**config.mk**
```make
export PLATFORM = ihp-sg13g2
export DESIGN_NAME = demux_1x4_stream
export DESIGN_NICKNAME = d
export VERILOG_FILES = /design/src/rtl/demux_1x4_stream.sv
export SDC_FILE = /design/constraint.sdc
export NUM_CORES = 1
export LEC_CHECK = 0
export CELL_PAD_IN_SITES_DETAIL_PLACEMENT = 1
export CELL_PAD_IN_SITES_GLOBAL_PLACEMENT = 1
export CORE_MARGIN = 30
export CORE_UTILIZATION = 52
export DETAILED_ROUTE_END_ITERATION = 8
export DONT_BUFFER_PORTS = 1
export HOLD_SLACK_MARGIN = 0.08
export PLACE_DENSITY_LB_ADDON = 0.08
export REMOVE_ABC_BUFFERS = 1
export SLEW_MARGIN = 0
export SYNTH_ARGS = -nofsm -noshare
export SYNTH_HDL_FRONTEND = slang
export SYNTH_SLANG_ARGS = --single-unit
```
**constraint.sdc**
```tcl
create_clock -name clk -period 2.08 [get_ports clk]
set_input_delay 0.312 -clock clk [delete_from_list [all_inputs] [get_ports clk]]
set_output_delay 0.312 -clock clk [all_outputs]
set_load 0.1 [all_outputs]
```
**src/rtl/demux_1x4_stream.sv**
```systemverilog
// demux_1x4_stream
//   Registered 1-to-4 stream demultiplexer. Each accepted input word is routed
//   to one of four channels, chosen by sel or by an internal round-robin
//   pointer. Every channel owns a one-entry output buffer, so a stalled
//   consumer back-pressures only when it is the current target.
//
// Ports
//   clk         rising-edge clock
//   rst_n       synchronous active-low reset
//   din         input word (WIDTH bits)
//   din_valid   din is presented this cycle
//   din_ready   block accepts din this cycle (combinational)
//   sel         target channel when auto_rr = 0
//   auto_rr     1: target is rr_ptr, 0: target is sel
//   dout_0..3   channel buffer data
//   dout_valid  bit N set while dout_N holds an unconsumed word
//   dout_ready  bit N set when consumer N takes dout_N this cycle
//   rr_ptr      current round-robin pointer
module demux_1x4_stream #(
  parameter int WIDTH = 8
) (
  input  logic             clk,
  input  logic             rst_n,
  input  logic [WIDTH-1:0] din,
  input  logic             din_valid,
  output logic             din_ready,
  input  logic [1:0]       sel,
  input  logic             auto_rr,
  output logic [WIDTH-1:0] dout_0,
  output logic [WIDTH-1:0] dout_1,
  output logic [WIDTH-1:0] dout_2,
  output logic [WIDTH-1:0] dout_3,
  output logic [3:0]       dout_valid,
  input  logic [3:0]       dout_ready,
  output logic [1:0]       rr_ptr
);

  logic [WIDTH-1:0] data_p0 [4];
  logic [3:0]       vld_p0;
  logic [1:0]       rr_p0;
  logic [1:0]       tgt;
  logic             accept;

  assign tgt = auto_rr ? rr_p0 : sel;

  // The target buffer can take a word when empty or when it drains this
  // same cycle, which keeps throughput at one word per cycle.
  assign din_ready = rst_n & (~vld_p0[tgt] | dout_ready[tgt]);
  assign accept    = din_valid & din_ready;

  // Stage p0: per-channel one-entry buffers and the round-robin pointer
  always_ff @(posedge clk) begin
    if (!rst_n) begin
      vld_p0 <= 4'b0000;
      rr_p0  <= 2'd0;
      for (int n = 0; n < 4; n++) begin
        data_p0[n] <= '0;
      end
    end else begin
      for (int n = 0; n < 4; n++) begin
        // A refill wins over a drain so the slot never bubbles.
        if (accept && (tgt == 2'(n))) begin
          data_p0[n] <= din;
          vld_p0[n]  <= 1'b1;
        end else if (vld_p0[n] && dout_ready[n]) begin
          vld_p0[n]  <= 1'b0;
        end
      end
      if (accept && auto_rr) begin
        rr_p0 <= rr_p0 + 2'd1;
      end
    end
  end

  assign dout_0     = data_p0[0];
  assign dout_1     = data_p0[1];
  assign dout_2     = data_p0[2];
  assign dout_3     = data_p0[3];
  assign dout_valid = vld_p0;
  assign rr_ptr     = rr_p0;

endmodule

```
**ihp-sg13g2_excerpts/config.mk**
```make
# Some lines of ihp-sg13g2/config.mk
# The design's config.mk overrides what is set with ?=.
export DONT_USE_CELLS += \
sg13g2_lgcp_1 \
sg13g2_sighold \
sg13g2_slgcp_1 \
sg13g2_dfrbp_2
export CORE_MARGIN ?= 17.5
export PLACE_DENSITY ?= 0.65
export MIN_ROUTING_LAYER    ?= Metal2
export MAX_ROUTING_LAYER    ?= Metal5
```
**ihp-sg13g2_excerpts/tech.lef**
```lef
# Some lines of ihp-sg13g2/lef/sg13g2_tech.lef
LAYER Metal1
  TYPE ROUTING ;
  DIRECTION HORIZONTAL ;
  PITCH 0.42 ;
  WIDTH 0.16 ;
END Metal1
LAYER Metal2
  TYPE ROUTING ;
  DIRECTION VERTICAL ;
  PITCH 0.48 ;
  WIDTH 0.20 ;
END Metal2
LAYER Metal3
  TYPE ROUTING ;
  DIRECTION HORIZONTAL ;
  PITCH 0.42 ;
  WIDTH 0.20 ;
END Metal3
LAYER Metal4
  TYPE ROUTING ;
  DIRECTION VERTICAL ;
  PITCH 0.48 ;
  WIDTH 0.20 ;
END Metal4
LAYER Metal5
  TYPE ROUTING ;
  DIRECTION HORIZONTAL ;
  PITCH 0.42 ;
  WIDTH 0.20 ;
END Metal5
# Some lines of ihp-sg13g2/lef/sg13g2_stdcell.lef
SITE CoreSite
  CLASS CORE ;
  SIZE 0.48 BY 3.78 ;
END CoreSite
```
**ihp-sg13g2_excerpts/setRC.tcl**
```tcl
# Some lines of ihp-sg13g2/setRC.tcl
# kohm/um and pF/um, for estimates until the routed wires are extracted.
set_layer_rc -layer Metal2 -resistance 2.53519E-03 -capacitance 1.69121E-04
set_layer_rc -layer Metal3 -resistance 1.54329E-03 -capacitance 1.82832E-04
set_layer_rc -layer Metal4 -resistance 6.31424E-04 -capacitance 1.66454E-04
set_layer_rc -layer Metal5 -resistance 6.84051E-04 -capacitance 8.57431E-05
set_wire_rc -signal -resistance 2.07259E-03 -capacitance 1.73072E-04
set_wire_rc -clock -resistance 2.48603E-03 -capacitance 1.44812E-04
```
**ihp-sg13g2_excerpts/cells.lib**
```liberty
/* An excerpt, not the whole library; the values are those that the flow read. It holds, for a
   selection of cell families, the type with the most total area after synthesis (run 1). Some cells
   of the worst setup path after layout (run 1) are included. Delay tables are given for some arcs
   of that path, cut to the rows and columns near its slews and loads. The other tables are samples,
   cut to their first index points. Everything else is left out. */
/* ihp-sg13g2/lib/sg13g2_stdcell_typ_1p20V_25C.lib */
library (sg13g2_stdcell_typ_1p20V_25C) {
  delay_model : table_lookup;
  capacitive_load_unit (1,pf);
  leakage_power_unit : "1pW";
  time_unit : "1ns";
  voltage_unit : "1V";
  nom_temperature : 25;
  nom_voltage : 1.2;
  operating_conditions (sg13g2_stdcell_typ_1p20V_25C) {
    process : 1;
    temperature : 25;
    voltage : 1.2;
  }
  power_lut_template (POWER_7x7ds1) {
    variable_1 : input_transition_time;
    variable_2 : total_output_net_capacitance;
  }
  lu_table_template (TIMING_DELAY_7x7ds1) {
    variable_1 : input_net_transition;
    variable_2 : total_output_net_capacitance;
  }
  power_lut_template (passive_POWER_7x1ds1) {
    variable_1 : input_transition_time;
  }
  cell (sg13g2_and2_1) {
    area : 9.072;
    cell_leakage_power : 137.61;
    pin (X) {
      direction : "output";
      function : "(A*B)";
      max_capacitance : 0.3;
    }
    pin (A) {
      direction : "input";
      capacitance : 0.00254256;
    }
    pin (B) {
      direction : "input";
      capacitance : 0.00253612;
    }
  }
  cell (sg13g2_buf_2) {
    area : 9.072;
    pin (X) {
      direction : "output";
      function : "A";
      max_capacitance : 0.6;
      timing () {
        related_pin : "A";
        timing_sense : positive_unate;
        timing_type : combinational;
        cell_rise (TIMING_DELAY_7x7ds1) {
          index_1 ("0.0186, 0.0966");
          index_2 ("0.078, 0.1296");
          values ( \
            "0.169967, 0.241918", \
            "0.20844, 0.280341" \
          );
        }
      }
    }
    pin (A) {
      direction : "input";
      capacitance : 0.00261926;
    }
  }
  cell (sg13g2_dfrbpq_1) {
    area : 48.9888;
    cell_leakage_power : 510.516;
    pin (Q) {
      direction : "output";
      function : "IQ";
      max_capacitance : 0.3;
      timing () {
        related_pin : "CLK";
        timing_sense : non_unate;
        timing_type : rising_edge;
        cell_rise (TIMING_DELAY_7x7ds1) {
          index_1 ("0.0186, 0.0966");
          index_2 ("0.001, 0.0234");
          values ( \
            "0.156312, 0.221556", \
            "0.193883, 0.259702" \
          );
        }
      }
    }
    pin (CLK) {
      direction : "input";
      capacitance : 0.00276968;
      internal_power () {
        rise_power (passive_POWER_7x1ds1) {
          index_1 ("0.0186, 0.0966");
          values ( \
            "0.0110468, 0.0106605" \
          );
        }
      }
    }
    pin (D) {
      direction : "input";
      capacitance : 0.00141962;
    }
    pin (RESET_B) {
      direction : "input";
      capacitance : 0.00508666;
    }
    ff (IQ,IQN) {
      clear : "RESET_B'";
      clocked_on : "CLK";
      next_state : "D";
    }
  }
  cell (sg13g2_mux2_1) {
    area : 18.144;
    cell_leakage_power : 246.339;
    pin (X) {
      direction : "output";
      function : "(!S*A0)+(S*A1)";
      max_capacitance : 0.3;
      timing () {
        related_pin : "A1";
        timing_sense : positive_unate;
        timing_type : combinational;
        cell_rise (TIMING_DELAY_7x7ds1) {
          index_1 ("0.0186, 0.0966");
          index_2 ("0.0234, 0.039, 0.0648");
          values ( \
            "0.147182, 0.190821, 0.262339", \
            "0.181721, 0.225516, 0.297168" \
          );
        }
        cell_fall (TIMING_DELAY_7x7ds1) {
          index_1 ("0.0186, 0.0966");
          index_2 ("0.001, 0.0234, 0.039");
          values ( \
            "0.0969935, 0.171768, 0.209285", \
            "0.128675, 0.204437, 0.242149" \
          );
        }
      }
      internal_power () {
        related_pin : "S";
        rise_power (POWER_7x7ds1) {
          index_1 ("0.0186, 0.0966");
          index_2 ("0.001, 0.0234, 0.039");
          values ( \
            "0.00907677, 0.00945737, 0.00948487", \
            "0.00898543, 0.00934673, 0.00940513" \
          );
        }
      }
    }
    pin (A0) {
      direction : "input";
      capacitance : 0.00278055;
    }
    pin (A1) {
      direction : "input";
      capacitance : 0.00288461;
    }
    pin (S) {
      direction : "input";
      capacitance : 0.00505031;
    }
  }
  cell (sg13g2_nand2_1) {
    area : 7.2576;
    cell_leakage_power : 81.2456;
    pin (Y) {
      direction : "output";
      function : "!(A*B)";
      max_capacitance : 0.3;
    }
    pin (A) {
      direction : "input";
      capacitance : 0.00288593;
    }
    pin (B) {
      direction : "input";
      capacitance : 0.00297812;
    }
  }
  cell (sg13g2_nor2_1) {
    area : 7.2576;
    pin (Y) {
      direction : "output";
      function : "!(A+B)";
      max_capacitance : 0.3;
      timing () {
        related_pin : "B";
        timing_sense : negative_unate;
        timing_type : combinational;
        cell_rise (TIMING_DELAY_7x7ds1) {
          index_1 ("0.0186, 0.0966");
          index_2 ("0.001, 0.0234, 0.039");
          values ( \
            "0.0354437, 0.167884, 0.257977", \
            "0.0583183, 0.203188, 0.293381" \
          );
        }
      }
    }
    pin (A) {
      direction : "input";
      capacitance : 0.00304068;
    }
    pin (B) {
      direction : "input";
      capacitance : 0.00291906;
    }
  }
  cell (sg13g2_o21ai_1) {
    area : 9.072;
    cell_leakage_power : 126.64;
    pin (Y) {
      direction : "output";
      function : "!((A1+A2)*B1)";
      max_capacitance : 0.3;
    }
    pin (A1) {
      direction : "input";
      capacitance : 0.00337155;
    }
    pin (A2) {
      direction : "input";
      capacitance : 0.0033406;
    }
    pin (B1) {
      direction : "input";
      capacitance : 0.00320963;
    }
  }
}
```
Word-level counts from Yosys, hierarchy flattened
Memories as Yosys holds them, arrays and structs flattened.
Index checks and enable logic that the tools add are counted.
Word-level totals
  bits in writable memories: 32
  output and inout port bits: 39
  memory bits (read-only): 0
  input port bits: 18
  flip-flop bits (word level): 6
  latch bits: 0
  memories: 1
  logic and storage cells: 63
Cells by class
  add/subtract/negate cells: 1
  bitwise gates (word level): 8
  order comparisons: 1
  shift-type cells: 0
  eq/ne operators: 3
  divide/modulo/power cells: 0
  $mul: 0
  reduce and logical (&&, ||, !) cells: 14
  mux-type cells: 30
Memory list
  data_p0: depth 4, bits a word 8, rd ports 4, clocked after memory_dff 0, write ports 4, line 38  | logic [WIDTH-1:0] data_p0 [4];
Operators by type and width (count)
  $mux 8: 4
  $mux 1: 23
  $logic_and 1x1->1: 9
  $reduce_bool 2->1: 4
  $or 1x1->1: 5
  $bmux 1 s2: 2
  $eq 2x2->1 const B: 2
  $lt 2x3->1 const B: 1
  $add 2x1->2 const B: 1
  $and 1x1->1: 2
  $eq 2x1->1 const B: 1
  $logic_not 2->1: 1
  $mux 2: 1
  $not 1->1: 1

Longest topological paths before layout
Gate-level depths: netlist (run 1).
  depth after elaboration: 12
  gate-level depth with buffers: 7
  gate-level depth less buffers: 4

Worst setup path after synthesis (run 1)
OpenSTA, ideal clock, no wires.
  kind: flip-flop to output port
  start: reg rr_p0[1] (netlist: rr_ptr[1])
  end: out din_ready
  required time: 1.768 ns
  arrival: 1.658 ns
  setup slack: 0.110 ns
  buffers on the path: 1
  stages on the path, launching flop included: 6
  cell sequence: dfrbpq_1 -> mux2_1 -> buf_4 -> mux2_1 -> mux2_1 -> nor2_1
On the way
  longest elaborated chain between the ends: 6
  elaborated cells on any way between the ends: 8
  those cells by class: mux (5); bitwise (3)
RTL lines
  start, declared: line 40  | logic [1:0] rr_p0;
  start signal, assigned: line 70  | rr_p0 <= rr_p0 + 2'd1;
  $mux 2 (*): line 44  | assign tgt = auto_rr ? rr_p0 : sel;
  $bmux 1 s2: line 48  | assign din_ready = rst_n & (~vld_p0[tgt] | dout_ready[tgt]);
  $mux 1 (not written as such): line 48
  $not 1->1: line 48
  $or 1x1->1 (*): line 48
  $and 1x1->1 (*): line 48
  end, declared: line 26  | output logic din_ready,
Mark *: on every way between the ends. The rest lies on a longest branch, timed or not. The select of a mux whose other input is x is not followed.

Worst setup path in the final report (run 1)
Ends and elaborated chain as after synthesis.

Cells and area after synthesis (run 1), for the excerpt's cell types
Instances and area
  dfrbpq_1: count 38, area 1861.6 µm²
  mux2_1: count 22, area 399.2 µm²
  nand2_1: count 33, area 239.5 µm²
  o21ai_1: count 20, area 181.4 µm²
  and2_1: count 19, area 172.4 µm²
  nor2_1: count 3, area 21.8 µm²
  buf_2: count 2, area 18.1 µm²
  other types (15): count 29, area 290.3 µm²
  total: count 166, area 3184.3 µm²

Slew, load and delay along the final worst setup path (run 1)
Extracted parasitics: loads include the wires, and delays are computed at the effective capacitance, not at the whole load.
Launch
  kind: flip-flop to output port
  launch clock arrival: 0.2187 ns
Arc by arc
  dfrbpq_1: pins CLK to Q, edge in and out rise to rise, input wire delay 0.0000 ns, input slew 0.0434 ns, fanout 2, load 0.0078 pF, cell delay 0.1881 ns
  mux2_1: pins A1 to X, edge in and out rise to rise, input wire delay 0.0000 ns, input slew 0.0417 ns, fanout 7, load 0.0409 pF, cell delay 0.2061 ns
  mux2_1: pins S to X, edge in and out rise to fall, input wire delay 0.0004 ns, input slew 0.1732 ns, fanout 3, load 0.0127 pF, cell delay 0.2275 ns
  mux2_1: pins A1 to X, edge in and out fall to fall, input wire delay 0.0001 ns, input slew 0.0623 ns, fanout 1, load 0.0052 pF, cell delay 0.1290 ns
  nor2_1: pins B to Y, edge in and out fall to rise, input wire delay 0.0000 ns, input slew 0.0412 ns, fanout 1, load 0.0043 pF, cell delay 0.0623 ns
  buf_2: pins A to X, edge in and out rise to rise, input wire delay 0.0000 ns, input slew 0.0568 ns, fanout 1, load 0.1027 pF, cell delay 0.2221 ns
End of the path
  arrival: 1.2559 ns
  required time: 1.7680 ns
  setup slack: 0.5121 ns

==> results.sh, run 1 <==
export IMPL_status="finished clean"
export IMPL_io_pins=57
export IMPL_grt_pass1_vias=1304
export IMPL_slowest_delay_ns=0.23
export IMPL_ctsHoldBuffers=0
export IMPL_avgSynthCellArea_um2=19.2
export IMPL_min_from="din[7]"
export IMPL_drv_fanout=0
export IMPL_startpoint="rr_ptr[1]"
export IMPL_cp_max_fo=7
export IMPL_required_ns=1.77
export IMPL_core_area_um2=5880
export IMPL_clk_latency_ns=0.22
export IMPL_die_area_um2=19100
export IMPL_synthMuxAreaShare_pct=12.5
export IMPL_crit_type="reg2out"
export IMPL_synth_xor_area_share_pct=0
export IMPL_cts_buffers=9
export IMPL_final_setup_viol_count=0
export IMPL_grt_max_degree=40
export IMPL_fin_crit_ns=1.57
export IMPL_grt_total_usage_pct=4.88
export IMPL_yosys_warnings=1
export IMPL_place_congestion=0.518
export IMPL_yosysSeqAreaShare_pct=58.5
export IMPL_netlist_instances=166
export IMPL_num_rows=20
export IMPL_clk_pin_slew_worst_paths_ns=0.04
export IMPL_fmax_ghz=0.638
export IMPL_synthToLayoutAreaGrowth_pct=12.8
export IMPL_portBuffers=0
export IMPL_worst_pin_slew_ns=0.480
export IMPL_cap_viol_max_count=0
export IMPL_path_cells="mux2_1 > mux2_1 > mux2_1 > nor2_1 > buf_2"
export IMPL_layout_drive_gt1_share_pct=6.45
export IMPL_finish_utilization_pct=61.1
export IMPL_fill_cells=380
export IMPL_fin_skew_ns=0.00526
export IMPL_multiInputGateArea_um2=1200
export IMPL_post_route_cell_area_um2=3590
export IMPL_wl_per_cell_um=30.7
export IMPL_cts_sinks=38
export IMPL_synth_compound_area_share_pct=6.27
export IMPL_slew_violations=0
export IMPL_overflow=0
export IMPL_power_per_cell_area_nw_per_um2=422
export IMPL_synth_cell_type_count=22
export IMPL_vias=1166
export IMPL_relSlewSlack_pct=80.9
export IMPL_synth_comb_area_leader="simple AND/OR/NAND/NOR gates"
export IMPL_ir_drop_v=0.00146
export IMPL_die_x_um=138
export IMPL_layout_common_cells="dfrbpq_1, tiehi, nand2_1"
export IMPL_register_area_um2=1860
export IMPL_crit_slowest_cell="mux2_1"
export IMPL_hold_violations=0
export IMPL_crit_path_end_kind="primary output"
export IMPL_p_leak_nw=135
export IMPL_cts_max_level=3
export IMPL_dieHeight_um=138
export IMPL_fin_hold_ws_ns=0.187
export IMPL_cts_tree="done"
export IMPL_cts_resized=0
export IMPL_drt_pre_antenna_iters=4
export IMPL_cts_root_buf="buf_4"
export IMPL_num_nets_final=235
export IMPL_fin_setup_tns_ns=0
export IMPL_dp_hpwl_um=5370
export IMPL_arrival_ns=1.26
export IMPL_vias_per_cell=5.37
export IMPL_rsz0062_at_grt="false"
export IMPL_post_cts_setup_buffers=0
export IMPL_routed_wl_um=6660
export IMPL_synthFlopType="dfrbpq_1"
export IMPL_cts_max_path_buffers=2
export IMPL_drt_iter0_drc=58
export IMPL_nWellTaps=0
export IMPL_antenna_left=0
export IMPL_postPlaceCellArea_um2=3450
export IMPL_antenna_found_initial=0
export IMPL_drc=0
export IMPL_start_kind="register"
export IMPL_min_period_over_period_pct=75.4
export IMPL_r2r_start="rr_ptr[0]"
export IMPL_crit_top_cell="mux2_1"
export IMPL_diodes=0
export IMPL_grt_pass1_wl_um=9940
export IMPL_synth_simple_area_share_pct=18.9
export IMPL_syn_area_um2=3180
export IMPL_start_util_pct=54.2
export IMPL_ys_ff_latch=38
export IMPL_hold_class="in2reg"
cell usage after synthesis, types with 2 or more instances:
library cell / count / area [um^2]
and2_1: 19 / 172
o21ai_1: 20 / 181
nand2b_1: 3 / 27.2
inv_1: 4 / 21.8
nand2_2: 2 / 21.8
a21oi_1: 2 / 18.1
buf_1: 5 / 36.3
nand2_1: 33 / 240
nor2b_1: 4 / 36.3
buf_2: 2 / 18.1
nor2_1: 3 / 21.8
dfrbpq_1: 38 / 1860
mux2_1: 22 / 399
per-layer routing:
layer / track usage, % / share of wire, % / up-vias / routed length [um]
Metal5: 0 / 0 / - / 0
Metal4: 0.0469 / 0.78 / 0 / 52
Metal3: 7.42 / 41 / 12 / 2730
Metal2: 12.7 / 58 / 509 / 3880
Metal1: - / - / 645 / -
sequential cells by signal, summed over array words and instances, names as in the netlist:
signal and flops:
data_p0 32, rr_ptr 2, dout_valid 4
metrics by stage:
stage	std cells	power [mW]	worst slack (ns)
after floorplan	194	1.19	0.0954
after global placement	206	1.20	0.629
after detailed placement	206	1.21	0.583
after CTS	217	1.53	0.502
after global routing	217	1.56	0.438
final	217	1.52	0.512
final timing paths:
| path | to | slack [ns] | cells past startpoint |
|---|---|---|---|
| setup / recovery | din_ready | 0.51 | 5 |
| hold / removal | data_p0[3][7] | 0.19 | 2 |
| setup reg to reg | data_p0[2][6] | 0.83 | 5 |
| hold reg to reg | dout_valid[2] | 0.34 | 2 |
logic make-up after synthesis:
group	after synthesis
flip-flops	38
AND/OR/NAND/NOR	70
buffers and inverters	13
multiplexers	22
AO/OA/AOI/OAI	22
other	1
power by group:
part | total, mW | switching, mW | internal (mW)
registers | 1.12 | 0.0945 | 1.02
logic | 0.0756 | 0.0495 | 0.0261
clock network | 0.322 | 0.161 | 0.161
total | 1.52 | 0.305 | 1.21
critical path, delay by kind of cell, from the launching register on:
family / cells / cell delay [ns]
flops: 1 / 0.19
buf+inv: 1 / 0.22
simple gates: 1 / 0.06
mux: 3 / 0.57
area by class of cell:
| cell class | instances | share of cell area [%] |
|---|---|---|
| multi-input cells | 114 | 33.5 |
| repair buffers | 12 | 2.48 |
| clock inverters | 2 | 0.303 |
| flip-flops and latches | 38 | 51.8 |
| inverters | 4 | 0.606 |
| tie cells | 38 | 7.68 |
| clock buffers | 9 | 3.64 |
Note: power is estimated with default switching activity, not from simulation.
==> run 2: changes to the inputs <==
- CORE_UTILIZATION: 52 -> 43
- clock period: 2.08 -> 1.4 ns (I/O delays scaled with it)
==> run 2 against run 1 <==
Non-clock buffer count up 41. Cell area rose by 10%. Clock power is 48% higher.
==> results.sh, run 2 (synthesis gave the netlist of run 1 again) <==
export IMPL_status="finished clean"
export IMPL_io_pins=57
export IMPL_dp_hpwl_um=5800
export IMPL_slew_violations=0
export IMPL_crit_type="reg2out"
export IMPL_antenna_found_initial=0
export IMPL_crit_family="multiplexers"
export IMPL_crit_cells=5
export IMPL_min_period_over_period_pct=92.8
export IMPL_r2r_slack_ns=0.25
export IMPL_finish_utilization_pct=55.7
export IMPL_grt_max_degree=40
export IMPL_power_total_mw=2.28
export IMPL_startpoint="rr_ptr[1]"
export IMPL_final_setup_viol_count=0
export IMPL_num_nets_final=276
export IMPL_grt_pass1_vias=1469
export IMPL_place_congestion=0.549
export IMPL_cts_sinks=38
export IMPL_p_sw_mw=0.459
export IMPL_cts_max_level=3
export IMPL_num_rows=22
export IMPL_relSlewSlack_pct=81.9
export IMPL_cts_buffers=9
export IMPL_r2r_start="rr_ptr[1]"
export IMPL_cp_max_fo=4
export IMPL_die_area_um2=21300
export IMPL_ir_drop_v=0.00325
export IMPL_seqPwrFrac_pct=67.2
export IMPL_layout_cells_non_filler=258
export IMPL_wl_per_cell_um=27.6
export IMPL_crit_slowest_cell="dfrbpq_1"
export IMPL_placedCellCount=241
export IMPL_hold_class="in2reg"
export IMPL_routed_wl_um=7120
export IMPL_dr_wl_metal3_um=2970
export IMPL_wl_metal4_um=48
export IMPL_cts_root_buf="buf_4"
export IMPL_routed_top_layer="Metal4"
export IMPL_fin_crit_ns=1.30
export IMPL_power_internal_mw=1.82
export IMPL_clk_latency_ns=0.22
export IMPL_fin_setup_tns_ns=0
export IMPL_drc=0
export IMPL_cts_tree="done"
export IMPL_reg2regPathDepth=6
export IMPL_r2r_end="data_p0[0][7]"
export IMPL_worst_path_buf_inv=1
export IMPL_cap_viol_max_count=0
export IMPL_layout_drive_gt1_share_pct=9.30
export IMPL_dieHeight_um=146
export IMPL_post_route_cell_area_um2=3960
export IMPL_p_leak_nw=189
export IMPL_die_x_um=146
export IMPL_fin_skew_ns=0.00697
export IMPL_clk_pin_slew_worst_paths_ns=0.04
export IMPL_worst_pin_slew_ns=0.454
export IMPL_crit_top_cell="mux2_1"
export IMPL_drv_fanout=0
export IMPL_vias_per_cell=4.97
export IMPL_rsz0062_at_grt="false"
export IMPL_overflow=0
export IMPL_power_per_cell_area_nw_per_um2=576
export IMPL_drt_pre_antenna_iters=4
export IMPL_grt_pass1_wl_um=10600
export IMPL_hold_violations=0
export IMPL_portBuffers=0
export IMPL_drt_iter0_drc=39
export IMPL_core_area_um2=7110
export IMPL_final_common_cell="buf_1"
export IMPL_synthToLayoutAreaGrowth_pct=24.3
export IMPL_grt_total_usage_pct=4.53
export IMPL_crit_path_end_kind="primary output"
export IMPL_crit_end="din_ready"
export IMPL_start_util_pct=44.8
export IMPL_required_ns=1.19
export IMPL_top_register="data_p0"
export IMPL_fmax_ghz=0.770
export IMPL_comb_power_share_pct=11.8
export IMPL_postPlaceCellArea_um2=3730
export IMPL_layout_common_cells="buf_1, dfrbpq_1, tiehi"
export IMPL_path_cells="mux2_2 > mux2_1 > mux2_1 > nor2_1 > buf_8"
export IMPL_diodes=0
export IMPL_slowest_delay_ns=0.19
export IMPL_dp_slack_ns=0.149
export IMPL_min_from="rst_n"
export IMPL_sw_frac_of_total_pct=20.1
export IMPL_cts_max_path_buffers=2
export IMPL_start_kind="register"
export IMPL_setup_ws_ns=0.101
export IMPL_antenna_left=0
export IMPL_nWellTaps=0
export IMPL_fin_hold_ws_ns=0.0881
export IMPL_clockPowerShare_pct=20.9
export IMPL_vias=1282
export IMPL_arrival_ns=1.09
export IMPL_largest_reg_flops=32
export IMPL_wl_metal2_um=4100
run 2: layout make-up:
type	count	area (um^2)
multi-input combinational	114	1200
tie	38	276
fill	479	3150
inverter	4	21.8
clock buffer	9	131
timing repair buffer	53	454
clock inverter	2	10.9
sequential	38	1860
run 2: metal layers:
metal	GRT usage, %	vias to the layer above
Metal2	11.7	556
Metal3	6.92	6
Metal5	0	-
Metal4	0	0
Metal1	-	720
run 2: how the worst min path moves through the flow:
stage	end	slack [ns]	cells after the start
6_report	dout_valid[0]	0.09	2
5_1_grt	data_p0[3][7]	0.08	2
4_1_cts	data_p0[0][2]	0.08	2
3_5_place_dp	data_p0[3][5]	0.30	2
3_3_place_gp	data_p0[3][1]	0.29	2
2_1_floorplan	dout_valid[0]	0.29	2
run 2: power by group through the flow:
stage	registers, mW	clock network, mW	logic (mW)
2_1_floorplan	1.69	0	0.0716
4_1_cts	1.53	0.500	0.269
5_1_grt	1.53	0.540	0.286
3_3_place_gp	1.55	0	0.258
3_5_place_dp	1.55	0	0.262
6_report	1.53	0.477	0.270
run 2: what timing repair did:
item / CTS / global route
gates cloned: 0 / 0
endpoints found under the hold margin: 3 / 1
endpoints found under the setup margin: 1 / 1
hold buffers: 3 / 1
pin swaps: 0 / 0
setup buffers: 0 / 2
gates resized for setup: 1 / 0
